`src/rtl/lut_parity_engine.sv`:
```
// Programmable K-input lookup table with double-buffered serial load,
// registered evaluation and a per-frame XOR accumulator.
module lut_parity_engine #(
    parameter int K     = 3,
    parameter int TBL_W = 2**K,
    parameter int CNT_W = K+1
) (
    input  logic         clk,
    input  logic         rst,
    input  logic         cfg_en,
    input  logic         cfg_bit,
    output logic         cfg_busy,
    output logic         cfg_done,
    input  logic         in_valid,
    input  logic [K-1:0] in_data,
    input  logic         in_last,
    output logic         out_valid,
    output logic         out_y,
    output logic         acc_valid,
    output logic         acc_y
);

    typedef enum logic {IDLE, LOAD} state_t;

    // Odd-parity table: bit i is the XOR-reduction of its own index.
    function automatic logic [TBL_W-1:0] parity_table();
        logic [TBL_W-1:0] t;
        t = '0;
        for (int i = 0; i < TBL_W; i++) begin
            t[i] = ^(i[K-1:0]);
        end
        return t;
    endfunction

    localparam logic [TBL_W-1:0] PARITY   = parity_table();
    localparam logic [CNT_W-1:0] CNT_FULL = CNT_W'(TBL_W);

    state_t           state;
    logic [CNT_W-1:0] count;
    logic [TBL_W-1:0] shadow;
    logic [TBL_W-1:0] active;
    logic             acc;
    logic             lut_bit;

    // Evaluation always reads the committed table, never the shadow.
    assign lut_bit = active[in_data];

    // Serial load into the shadow table; commit one cycle after the last bit.
    always_ff @(posedge clk) begin
        if (rst) begin
            state    <= IDLE;
            count    <= '0;
            shadow   <= '0;
            active   <= PARITY;
            cfg_busy <= 1'b0;
            cfg_done <= 1'b0;
        end else begin
            cfg_done <= 1'b0;
            case (state)
                IDLE: begin
                    if (cfg_en) begin
                        shadow[0] <= cfg_bit;
                        count     <= CNT_W'(1);
                        state     <= LOAD;
                        cfg_busy  <= 1'b1;
                    end
                end
                LOAD: begin
                    if (count == CNT_FULL) begin
                        active   <= shadow;
                        cfg_done <= 1'b1;
                        cfg_busy <= 1'b0;
                        count    <= '0;
                        state    <= IDLE;
                    end else if (cfg_en) begin
                        shadow[count[K-1:0]] <= cfg_bit;
                        count                <= count + CNT_W'(1);
                    end
                end
                default: begin
                    state <= IDLE;
                end
            endcase
        end
    end

    // Registered lookup result; out_y keeps its value between requests.
    always_ff @(posedge clk) begin
        if (rst) begin
            out_valid <= 1'b0;
            out_y     <= 1'b0;
        end else begin
            out_valid <= in_valid;
            if (in_valid) begin
                out_y <= lut_bit;
            end
        end
    end

    // Fold every result of a frame and publish the summary on the last beat.
    always_ff @(posedge clk) begin
        if (rst) begin
            acc       <= 1'b0;
            acc_valid <= 1'b0;
            acc_y     <= 1'b0;
        end else begin
            acc_valid <= 1'b0;
            if (in_valid) begin
                if (in_last) begin
                    acc_y     <= acc ^ lut_bit;
                    acc_valid <= 1'b1;
                    acc       <= 1'b0;
                end else begin
                    acc <= acc ^ lut_bit;
                end
            end
        end
    end

endmodule

```
`config.mk`:
```
export PLATFORM = ihp-sg13g2
export DESIGN_NAME = lut_parity_engine
export DESIGN_NICKNAME = d
export VERILOG_FILES = /design/src/rtl/lut_parity_engine.sv
export SDC_FILE = /design/constraint.sdc
export NUM_CORES = 1
export LEC_CHECK = 0
export ABC_CLOCK_PERIOD_IN_PS = 1900
export BUFFER_PORTS_ARGS = -buffer_cell sg13g2_buf_2
export CORE_ASPECT_RATIO = 0.7
export CORE_MARGIN = 30
export CORE_UTILIZATION = 30
export DETAILED_ROUTE_END_ITERATION = 10
export PLACE_DENSITY = 0.43
export REMOVE_ABC_BUFFERS = 1
export SLEW_MARGIN = 20
export SYNTH_ARGS = -nofsm -noshare
export SYNTH_HDL_FRONTEND = slang
export SYNTH_SLANG_ARGS = --single-unit
```
`constraint.sdc`:
```
create_clock -name clk -period 1.9 [get_ports clk]
set_input_delay 0.475 -clock clk [delete_from_list [all_inputs] [get_ports clk]]
set_output_delay 0.475 -clock clk [all_outputs]
set_load 0.05 [all_outputs]
```
==> results of run 1 <==
-- layer usage --
metal | wire length (µm) | track usage (%) | vias to the layer above
Metal3 | 1910 | 4.34 | 4
Metal5 | 0 | 0 | -
Metal1 | - | - | 568
Metal2 | 2270 | 6.40 | 411
Metal4 | 15 | 0 | 0
-- stage by stage --
stage / cells / hold WS (ns) / total power (µW) / area, µm² / utilization (%)
after floorplan: 158 / 0.266 / 861 / 2650 / -
after global placement: 181 / 0.277 / 893 / 2840 / 34.2
after detailed placement: 181 / 0.278 / 893 / 2840 / 34.2
after CTS: 186 / 0.292 / 1120 / 2910 / 35.0
after global routing: 186 / 0.305 / 1150 / 2910 / 35.0
final: 186 / 0.287 / 1100 / 2910 / 35.0
-- report_power, final --
part	internal (µW)	switching, µW
combinational	31.0	47.3
sequential	797	6.82
clock	97.5	124
total	925	178
-- critical path: cells and delay by family, from the launching register on --
kind                   cells  cell delay [ns]
flip-flops                 1             0.27
AND/OR/NAND/NOR            3             0.47
buffers and inverters      1             0.18
multiplexers               1             0.20
-- worst paths after layout --
path	slack [ns]	start	to	cells past startpoint
worst max register to register	0.67	state	active[4]	5
worst min-delay path	0.29	cfg_busy	cfg_busy	2
worst min register to register	0.29	cfg_busy	cfg_busy	2
worst max-delay path	0.67	state	active[4]	5
-- logic make-up (layout without fill, tap and decap cells) --
group | Yosys count | after routing | share of synthesized area, %
mux | 13 | 13 | 10.9
compound gates | 25 | 25 | 9.08
buf+inv | 10 | 31 | 4.76
simple gates | 61 | 61 | 21.4
flops | 28 | 28 | 53.7
other cells | 1 | 28 | 0.284
-- cell usage in the layout, fill, tap and decap left out, drive strengths merged --
cell / synthesis / routed
a21oi: 16 / 16
and2: 2 / 2
and3: 1 / 1
and4: 1 / 1
buf: 7 / 28
dfrbpq: 28 / 28
inv: 3 / 3
mux2: 11 / 11
mux4: 2 / 2
nand2: 16 / 16
nand2b: 4 / 4
nand3: 4 / 4
nand3b: 1 / 1
nand4: 1 / 1
nor2: 12 / 12
nor2b: 8 / 8
nor3: 5 / 5
nor4: 2 / 2
o21ai: 9 / 9
or2: 4 / 4
tiehi: 1 / 28
-- area by class of cell --
| class | instances | share of cell area, % |
|---|---|---|
| inverter | 3 | 0.561 |
| tie | 28 | 6.98 |
| timing repair buffer | 23 | 6.60 |
| clock buffer | 5 | 2.49 |
| multi-input combinational | 99 | 36.3 |
| sequential | 28 | 47.1 |
==> impl_results.md, run 1 <==
* Synth warn at 1
* Setup TNS at 0 ns
* Vias in the first global route at 1075
* ANT cells at 0
* Relative slew slack at 89.2%
* Seq/Total Area, Yosys at 53.7%
* Seq cells post-synth at 28
* Top post-synthesis cells by area: dfrbpq_1, mux2_1, a21oi_1
* Least-Margin Pin Slew at 0.271 ns
* Final hold vios at 0
* Maximum buffer depth of the clock tree at 2
* RSZ-0062 raised after global routing: no
* Die span in y at 137 µm
* Total number of vias at 983
* CP Max Fanout at 8
* Wire per inst at 22.6 µm
* Tmin final at 1.23 ns
* Fmax at 812 MHz
* Gpl congestion at 0.453
* Period Utilization, post-route at 64.8%
* Fillers at 549
* TritonCTS clock tree: done
* # nets final at 197
* Worst EP required at 1.99 ns
* Status: completed
* Max-cap violation count at 0
* 1st-pass router iterations at 4
* Crit. End Element: flip-flop
* Leakage at 0.345 µW
* Post-CTS Resized at 0
* Post-Syn Area per Cell at 18.5 µm²
* Die Footprint at 23400 µm²
* Gr ovfl total at 0
* Cell Pwr Density at 379 nW/µm²
* Clock sinks at 28
* GRT Total Usage at 2.64%
* Initial Utilization at 30.8%
* Multi-input logic area at 1060 µm²
* Final setup vio count at 0
* Initial drt markers at 53
* Dpl ws at 0.605 ns
* Rows at 20
* Io pins at 15
* CP Launch Type: flip-flop
* Area grow syn2layout at 13.9%
* Clock Skew at 0.00168 ns
* DRC viols at 0
* Synth Cell Area at 2560 µm²
* PortBufs at 14
* Top FF cell, synth: dfrbpq_1
* Worst path max stage delay at 0.27 ns
* Cell variety after synth at 29
* Largest net degree at the start of global routing at 9
* Post-CTS Setup Repair Bufs at 0
* Kind of critical path: flip-flop to flip-flop
* Initial antenna violation count at 0
* Final WS setup at 0.669 ns
* Via/cell ratio at 5.28
* Most common cell in the netlist: dfrbpq_1
* Clock insertion delay at the later pin of the skew report at 0.20 ns
* Core Footprint at 8310 µm²
* Sequential cell area at 1370 µm²
* Hold Path Class: flip-flop to flip-flop
* CTS clk-pin slew, worst paths at 0.05 ns
* Max VDD drop at 3.80 mV
* Top Registers: active (8), shadow (8), count (4)
* CTS Buf Count at 5
* DPL Wire Length at 3.27 mm
* CP Cell Sequence: nor2b_2 -> and3_2 -> buf_1 -> mux2_1 -> or2_1
* Share of the synthesized area in the top cell type at 53.7%
* Total wire length at 4.20 mm
* Tapcells at 0
* Slowest cell on crit path: dfrbpq_1
* List of most frequent post-synthesis cells: dfrbpq_1, nand2_1, a21oi_1
* Post-route ant nets at 0
* Post-CTS Hold Fix Bufs at 0
* Root buffer cell: buf_4
* Max-fanout violation count at 0
* Die Width at 170 µm
* Data arrival time of the critical path at 1.32 ns
* H-tree Lvls at 2
* Syn Inst Count at 138
* First-pass GRT wire length at 6.85 mm
* Area leader, netlist: dfrbpq_1
* Fraction of layout cells with a size suffix above 1 at 14.0%
* Slew Viols, Final at 0
(Power assumes the default switching activity.)
==> run 2, diff against run 1 <==
--- a/config.mk
+++ b/config.mk
@@ -5,13 +5,14 @@
 export SDC_FILE = /design/constraint.sdc
 export NUM_CORES = 1
 export LEC_CHECK = 0
-export ABC_CLOCK_PERIOD_IN_PS = 1900
+export ABC_AREA = 1
+export ABC_CLOCK_PERIOD_IN_PS = 1000
 export BUFFER_PORTS_ARGS = -buffer_cell sg13g2_buf_2
 export CORE_ASPECT_RATIO = 0.7
 export CORE_MARGIN = 30
 export CORE_UTILIZATION = 30
 export DETAILED_ROUTE_END_ITERATION = 10
-export PLACE_DENSITY = 0.43
+export PLACE_DENSITY = 0.45
 export REMOVE_ABC_BUFFERS = 1
 export SLEW_MARGIN = 20
 export SYNTH_ARGS = -nofsm -noshare
==> constraint.sdc (replaced) <==
create_clock -name clk -period 1 [get_ports clk]
set_input_delay 0.25 -clock clk [delete_from_list [all_inputs] [get_ports clk]]
set_output_delay 0.25 -clock clk [all_outputs]
set_load 0.05 [all_outputs]
==> impl_results.md, run 2 <==
* Period Utilization, post-route at 96.6% (+32 points)
* CP Cell Sequence: nor3_2 -> nand2_2 -> nor2_2 -> inv_2 -> nor2_2 -> buf_2 -> a22oi_1
* Core Footprint at 7620 µm² (-8.3%)
* Main combinational cell family by area after synthesis: simple AND/OR/NAND/NOR gates
* Io pins at 15 (unchanged)
* Die Footprint at 22400 µm² (-4.3%)
* Initial antenna violation count at 0 (unchanged)
* Most frequent cells in the layout: tiehi, inv_1, dfrbpq_1
* Cell variety after synth at 19 (-34%)
* Root buffer cell: buf_4
* RSZ-0062 raised after global routing: yes
* Post-synthesis mux area share at 0% (-11 points)
* Leakage at 0.300 µW (-13%)
* Total wire length at 4.34 mm (+3.3%)
* Reg2reg start: count[1]
* Wire per inst at 20.4 µm (-9.8%)
* Critical path startpoint: count[1]
* Least-Margin Pin Slew at 0.167 ns (-0.103 ns)
* CP Max Fanout at 6 (-2)
* Max VDD drop at 5.58 mV (+47%)
* P_int at 1750 µW (+90%)
* Combinational share of power at 7.3% (+0.2 points)
* Hold Path Class: primary input to flip-flop
* Critical Path Stages at 7 (+2)
* CP Buf/Inv Count at 2 (+1)
* 1st-pass router iterations at 4 (unchanged)
* Final hold vios at 0 (unchanged)
* Post-synthesis compound-gate area fraction at 14.8% (+5.7 points)
* Share of the synthesized area in the top cell type at 57.8% (+4.1 points)
* Area grow syn2layout at 21.8%
* Maximum buffer depth of the clock tree at 2 (unchanged)
* Simple-gate share of the synthesized area at 19.6% (-1.7 points)
* Clock Skew at 0.00510 ns (+0.00341 ns)
* H-tree Lvls at 2 (unchanged)
* Die span in y at 134 µm (-2.0%)
* Relative slew slack at 93.3% (+4.1 points)
* Post-Syn Area per Cell at 15.5 µm² (-16%)
* Fmax at 1040 MHz (+27%)
* Most common cell in the netlist: dfrbpq_1
* GRT Total Usage at 2.63% (-0.0089 points)
* Switching share of power at 16.6% (+0.52 points)
* CTS clk-pin slew, worst paths at 0.05 ns (about the same)
* End-of-flow core utilization at 38.0% (+2.9 points)
* Clock insertion delay at the later pin of the skew report at 0.20 ns (about the same)
* Post-route ant nets at 0 (unchanged)
* Max-fanout violation count at 0 (unchanged)
* Post-CTS Hold Fix Bufs at 0 (unchanged)
* Rows at 19 (-5.0%)
* First-pass GRT wire length at 6.57 mm (-4.2%)
* Die Width at 166 µm (-2.3%)
* Top FF cell, synth: dfrbpq_1
* Slew Viols, Final at 0 (unchanged)
* ANT cells at 0 (unchanged)
* Synth Cell Area at 2380 µm² (-7.1%)
* Via/cell ratio at 5.26 (-0.51%)
* Area leader, netlist: dfrbpq_1
* Slowest cell on crit path: dfrbpq_2
* Min Hold Slack at 0.212 ns (-0.0754 ns)
* Top Registers: active (8), shadow (8), count (4)
* Commonest non-fill, non-tap cell in the layout: tiehi
* Fraction of layout cells with a size suffix above 1 at 16.4% (+2.5 points)
* Cell Pwr Density at 727 nW/µm² (+92%)
* Max-cap violation count at 0 (unchanged)
* Top post-synthesis cells by area: dfrbpq_1, a21oi_1, o21ai_1
* Seq cells post-synth at 28 (unchanged)
* CTS Buf Count at 5 (unchanged)
* CP delay by family, top: simple AND/OR/NAND/NOR gates
* Data arrival time of the critical path at 1.04 ns (-0.28 ns)
* Tmin final at 0.966 ns (-0.266 ns)
* Initial drt markers at 27 (-49%)
* Cell mode on critical path: nor2_2
* Setup crit end: active[4]
* Net load switching power at 349 µW (+97%)
* Kind of critical path: flip-flop to flip-flop
* R2r worst-path depth at 7 (+2)
* Syn Inst Count at 153 (+11%)
* Initial Utilization at 31.2% (+0.41 points)
* DPL Wire Length at 3.40 mm (+3.9%)
* DRC viols at 0 (unchanged)
* Largest net degree at the start of global routing at 9 (unchanged)
* Clock share of power at 19.9% (-0.2 points)
* Synth warn at 1 (unchanged)
* Tapcells at 0 (unchanged)
* Xor/xnor share of the synthesized area at 0% (unchanged)
* Crit. End Element: flip-flop
* Clock sinks at 28 (unchanged)
* Final setup vio count at 0 (unchanged)
* Seq/Total Area, Yosys at 57.8% (+4.1 points)
* Seq pwr share at 72.8% (about the same)
* Vias in the first global route at 1145 (+6.5%)
* End of the worst register-to-register path: active[4]
* TritonCTS clock tree: done
* Worst EP required at 1.07 ns (-0.92 ns)
* Gpl congestion at 0.478 (+5.5%)
* Status: completed
* R2r setup slk at 0.03 ns (-0.63 ns)
* List of most frequent post-synthesis cells: dfrbpq_1, inv_1, nand2_1
* Total number of vias at 1120 (+14%)
* Worst path max stage delay at 0.20 ns (-0.07 ns)
* Gr ovfl total at 0 (unchanged)
* CP Launch Type: flip-flop
* PortBufs at 14 (unchanged)
* # nets final at 224 (+14%)
## run 2: area by class of cell
cell class	count	area, µm²
Clock buffer	5	72.6
Fill cell	506	4720
Inverter	28	156
Multi-Input combinational cell	94	835
Sequential cell	28	1380
Tie cell	28	203
Timing Repair Buffer	30	249
## run 2: power groups by stage
| stage | Sequential [µW] | Combinational (µW) | Clock [µW] |
|---|---|---|---|
| after floorplan | 1570 | 68.2 | 0 |
| after global placement | 1550 | 148 | 0 |
| after detailed placement | 1550 | 147 | 0 |
| after CTS | 1530 | 148 | 444 |
| after global routing | 1530 | 172 | 469 |
| final | 1530 | 153 | 419 |
## run 2: cells by family (layout without fill, tap and decap cells)
| logic type | count (synthesis) | in the layout |
|---|---|---|
| compound gates | 38 | 38 |
| buf+inv | 30 | 63 |
| flops | 28 | 28 |
| other cells | 1 | 28 |
| simple gates | 56 | 56 |
## run 2: worst min-delay path by stage
stage / end / cells past startpoint / from
final: out_y / 2 / in_valid
after CTS: out_y / 2 / in_valid
after floorplan: active[0] / 2 / shadow[0]
after global placement: cfg_busy / 2 / cfg_busy
after global routing: out_y / 2 / in_valid
after detailed placement: cfg_busy / 2 / cfg_busy
## run 2: timing repair
item / CTS / global route
setup buffers: 0 / 5
gates resized for setup: 0 / 9
setup endpoints to repair: 0 / 16
## run 2: per-stage QoR
stage / total power, µW / setup WS [ns] / TNS [ns] / cells / cell area (µm²)
global route: 2170 / -0.0433 / -0.219 / 213 / 2890
global placement: 1700 / -0.0434 / -0.0645 / 203 / 2760
detailed placement: 1700 / -0.0610 / -0.174 / 203 / 2760
finish: 2100 / 0.0343 / 0 / 213 / 2890
floorplan: 1640 / 0.135 / 0 / 178 / 2550
CTS: 2120 / 0.0121 / 0 / 208 / 2830
## run 2: routing by layer
metal | wire [µm] | part of all wire (%) | global-route usage [%]
Metal2 | 2280 | 53 | 6.26
Metal3 | 1980 | 46 | 4.47
Metal4 | 67 | 1.5 | 0
Metal5 | 4 | 0.092 | 0
==> run 3, diff against run 2 <==
--- a/config.mk
+++ b/config.mk
@@ -9,7 +9,7 @@
 export ABC_CLOCK_PERIOD_IN_PS = 1000
 export BUFFER_PORTS_ARGS = -buffer_cell sg13g2_buf_2
 export CORE_ASPECT_RATIO = 0.7
-export CORE_MARGIN = 30
+export CORE_MARGIN = 20
 export CORE_UTILIZATION = 30
 export DETAILED_ROUTE_END_ITERATION = 10
 export PLACE_DENSITY = 0.45
==> impl_results.md, run 3 (synthesis results as in run 2) <==
* # nets final at 223 (-0.45%)
* Data arrival time of the critical path at 1.04 ns (about the same)
* CP Max Fanout at 6 (unchanged)
* Metal3 WL at 1.96 mm (-1.1%)
* Maximum buffer depth of the clock tree at 2 (unchanged)
* Final WS setup at 0.0375 ns (+0.00317 ns)
* Total number of vias at 1067 (-4.7%)
* Cell mode on critical path: nor2_2
* CP Buf/Inv Count at 2 (unchanged)
* CTS clk-pin slew, worst paths at 0.05 ns (about the same)
* Fin area at 2880 µm² (-0.44%)
* Fillers at 498 (-1.6%)
* PortBufs at 14 (unchanged)
* Gr ovfl total at 0 (unchanged)
* Wire per inst at 19.1 µm (-6.4%)
* Max VDD drop at 5.66 mV (+1.5%)
* Sequential cell area at 1370 µm² (-0.39%)
* Crit. End Element: flip-flop
* CP Launch Type: flip-flop
* Routed wl Metal4 at 18 µm (-73%)
* Cell Pwr Density at 726 nW/µm² (-0.11%)
* Clock sinks at 28 (unchanged)
* Dpl cell area at 2760 µm² (unchanged)
* Total wire length at 4.04 mm (-6.8%)
* Slowest cell on crit path: dfrbpq_2
* Die Footprint at 16700 µm² (-25%)
* Tapcells at 0 (unchanged)
* Commonest non-fill, non-tap cell in the layout: tiehi
* H-tree Lvls at 2 (unchanged)
* GRT Total Usage at 3.62% (+0.99 points)
* Initial drt markers at 19 (-30%)
* Kind of critical path: flip-flop to flip-flop
* Period Utilization, post-route at 96.2% (-0.32 points)
* Max-fanout violation count at 0 (unchanged)
* Clock share of power at 19.8% (about the same)
* Vias in the first global route at 1169 (+2.1%)
* Worst path max stage delay at 0.19 ns (about the same)
* DRC viols at 0 (unchanged)
* Fraction of layout cells with a size suffix above 1 at 15.6% (-0.87 points)
* 1st-pass router iterations at 4 (unchanged)
* Initial Utilization at 32.9% (+1.7 points)
* Most frequent cells in the layout: tiehi, dfrbpq_1, inv_1
* Combinational share of power at 7.1% (-0.2 points)
* Rows at 18 (-1)
* Switching share of power at 16.3% (-0.32 points)
* ANT cells at 0 (unchanged)
* Initial antenna violation count at 0 (unchanged)
* Via/cell ratio at 5.03 (-4.3%)
* Final setup vio count at 0 (unchanged)
* Seq pwr share at 73.1% (+0.3 points)
* DPL Wire Length at 3.21 mm (-5.6%)
* Setup TNS at 0 ns (unchanged)
* Worst EP required at 1.07 ns (about the same)
* Core Footprint at 7220 µm² (-5.3%)
* Dpl ws at -0.0491 ns (+0.0119 ns)
* Largest net degree at the start of global routing at 9 (unchanged)
* Area grow syn2layout at 21.3%
* Status: completed
* Clock insertion delay at the later pin of the skew report at 0.20 ns (about the same)
* Die span in y at 114 µm (-15%)
* CTS Buf Count at 5 (unchanged)
* Final Power at 2090 µW (-0.55%)
* Io pins at 15 (unchanged)
* Relative slew slack at 94.0% (+0.69 points)
* Fmax at 1040 MHz (+0.33%)
* Die Width at 146 µm (-12%)
* Tmin final at 0.962 ns (-0.00317 ns)
* RSZ-0062 raised after global routing: yes
* Hold Path Class: primary input to flip-flop
* Clock Skew at 0.00651 ns (+0.00141 ns)
* Slew Viols, Final at 0 (unchanged)
* Least-Margin Pin Slew at 0.150 ns (-0.0173 ns)
* Post-CTS Hold Fix Bufs at 0 (unchanged)
* P_int at 1750 µW (-0.16%)
* Leakage at 0.272 µW (-9.5%)
* Root buffer cell: buf_4
* TritonCTS clock tree: done
* Gpl congestion at 0.468 (-2.1%)
* Final hold vios at 0 (unchanged)
* Metal2 WL at 2.06 mm (-9.7%)
* Net load switching power at 341 µW (-2.5%)
* Multi-input logic area at 833 µm² (-0.22%)
* Min Hold Slack at 0.214 ns (+0.00182 ns)
* CP delay by family, top: simple AND/OR/NAND/NOR gates
* Post-route ant nets at 0 (unchanged)
* Max-cap violation count at 0 (unchanged)
* First-pass GRT wire length at 6.70 mm (+2.0%)
* CP Cell Sequence: nor3_2 -> nand2_2 -> nor2_2 -> inv_2 -> nor2_2 -> buf_2 -> a22oi_1
* Top Registers: active (8), shadow (8), count (4)
==> run 3: cell count changes in the layout (fill, tap and decap cells not counted) <==
| cell | delta |
|---|---|
| buf_1 | -2 |
| buf_2 | +1 |
| dfrbpq_1 | +3 |
| dfrbpq_2 | -3 |
| nand2b_1 | +1 |
| nand2b_2 | -1 |
| nor2_1 | -1 |
| nor2_2 | +1 |
==> run 3: per-stage QoR <==
stage / utilization [%] / cells
CTS: 39.3 / 209
floorplan: - / 178
detailed placement: 38.2 / 203
global route: 39.9 / 212
global placement: 38.2 / 203
finish: 39.9 / 212
==> run 3: path summary, 6_finish.rpt <==
check        cells after the start  slack (ns)     start        end
max                              7        0.04  count[2]  active[4]
min                              2        0.21  in_valid      out_y
max reg2reg                      7        0.04  count[2]  active[4]
min reg2reg                      2        0.30  cfg_busy   cfg_busy
==> run 3: layout make-up <==
cell class,instances,share of cell area (%)
flip-flops and latches,28,47.7
multi-input cells,94,28.9
repair buffers,29,8.44
tie cells,28,7.05
inverters,28,5.42
clock buffers,5,2.52
==> run 3: repair_timing <==
| action | CTS | global route |
|---|---|---|
| pin swaps | 1 | 4 |
| endpoints found under the setup margin | 1 | 22 |
| setup buffers | 1 | 3 |
| gates resized for setup | 1 | 6 |
==> run 3: layer usage <==
layer / vias up / track usage, % / part of all wire [%]
Metal1: 612 / - / -
Metal2: 447 / 8.23 / 51
Metal3: 8 / 6.47 / 48
Metal4: 0 / 0 / 0.45
Metal5: - / 0 / 0
==> run 3: power groups by stage <==
stage          logic [µW]  clock network (µW)  registers (µW)
4_1_cts               146                 443            1530
6_report              149                 414            1530
2_1_floorplan        68.2                   0            1570
5_1_grt               170                 478            1530
3_5_place_dp          146                   0            1550
3_3_place_gp          146                   0            1550
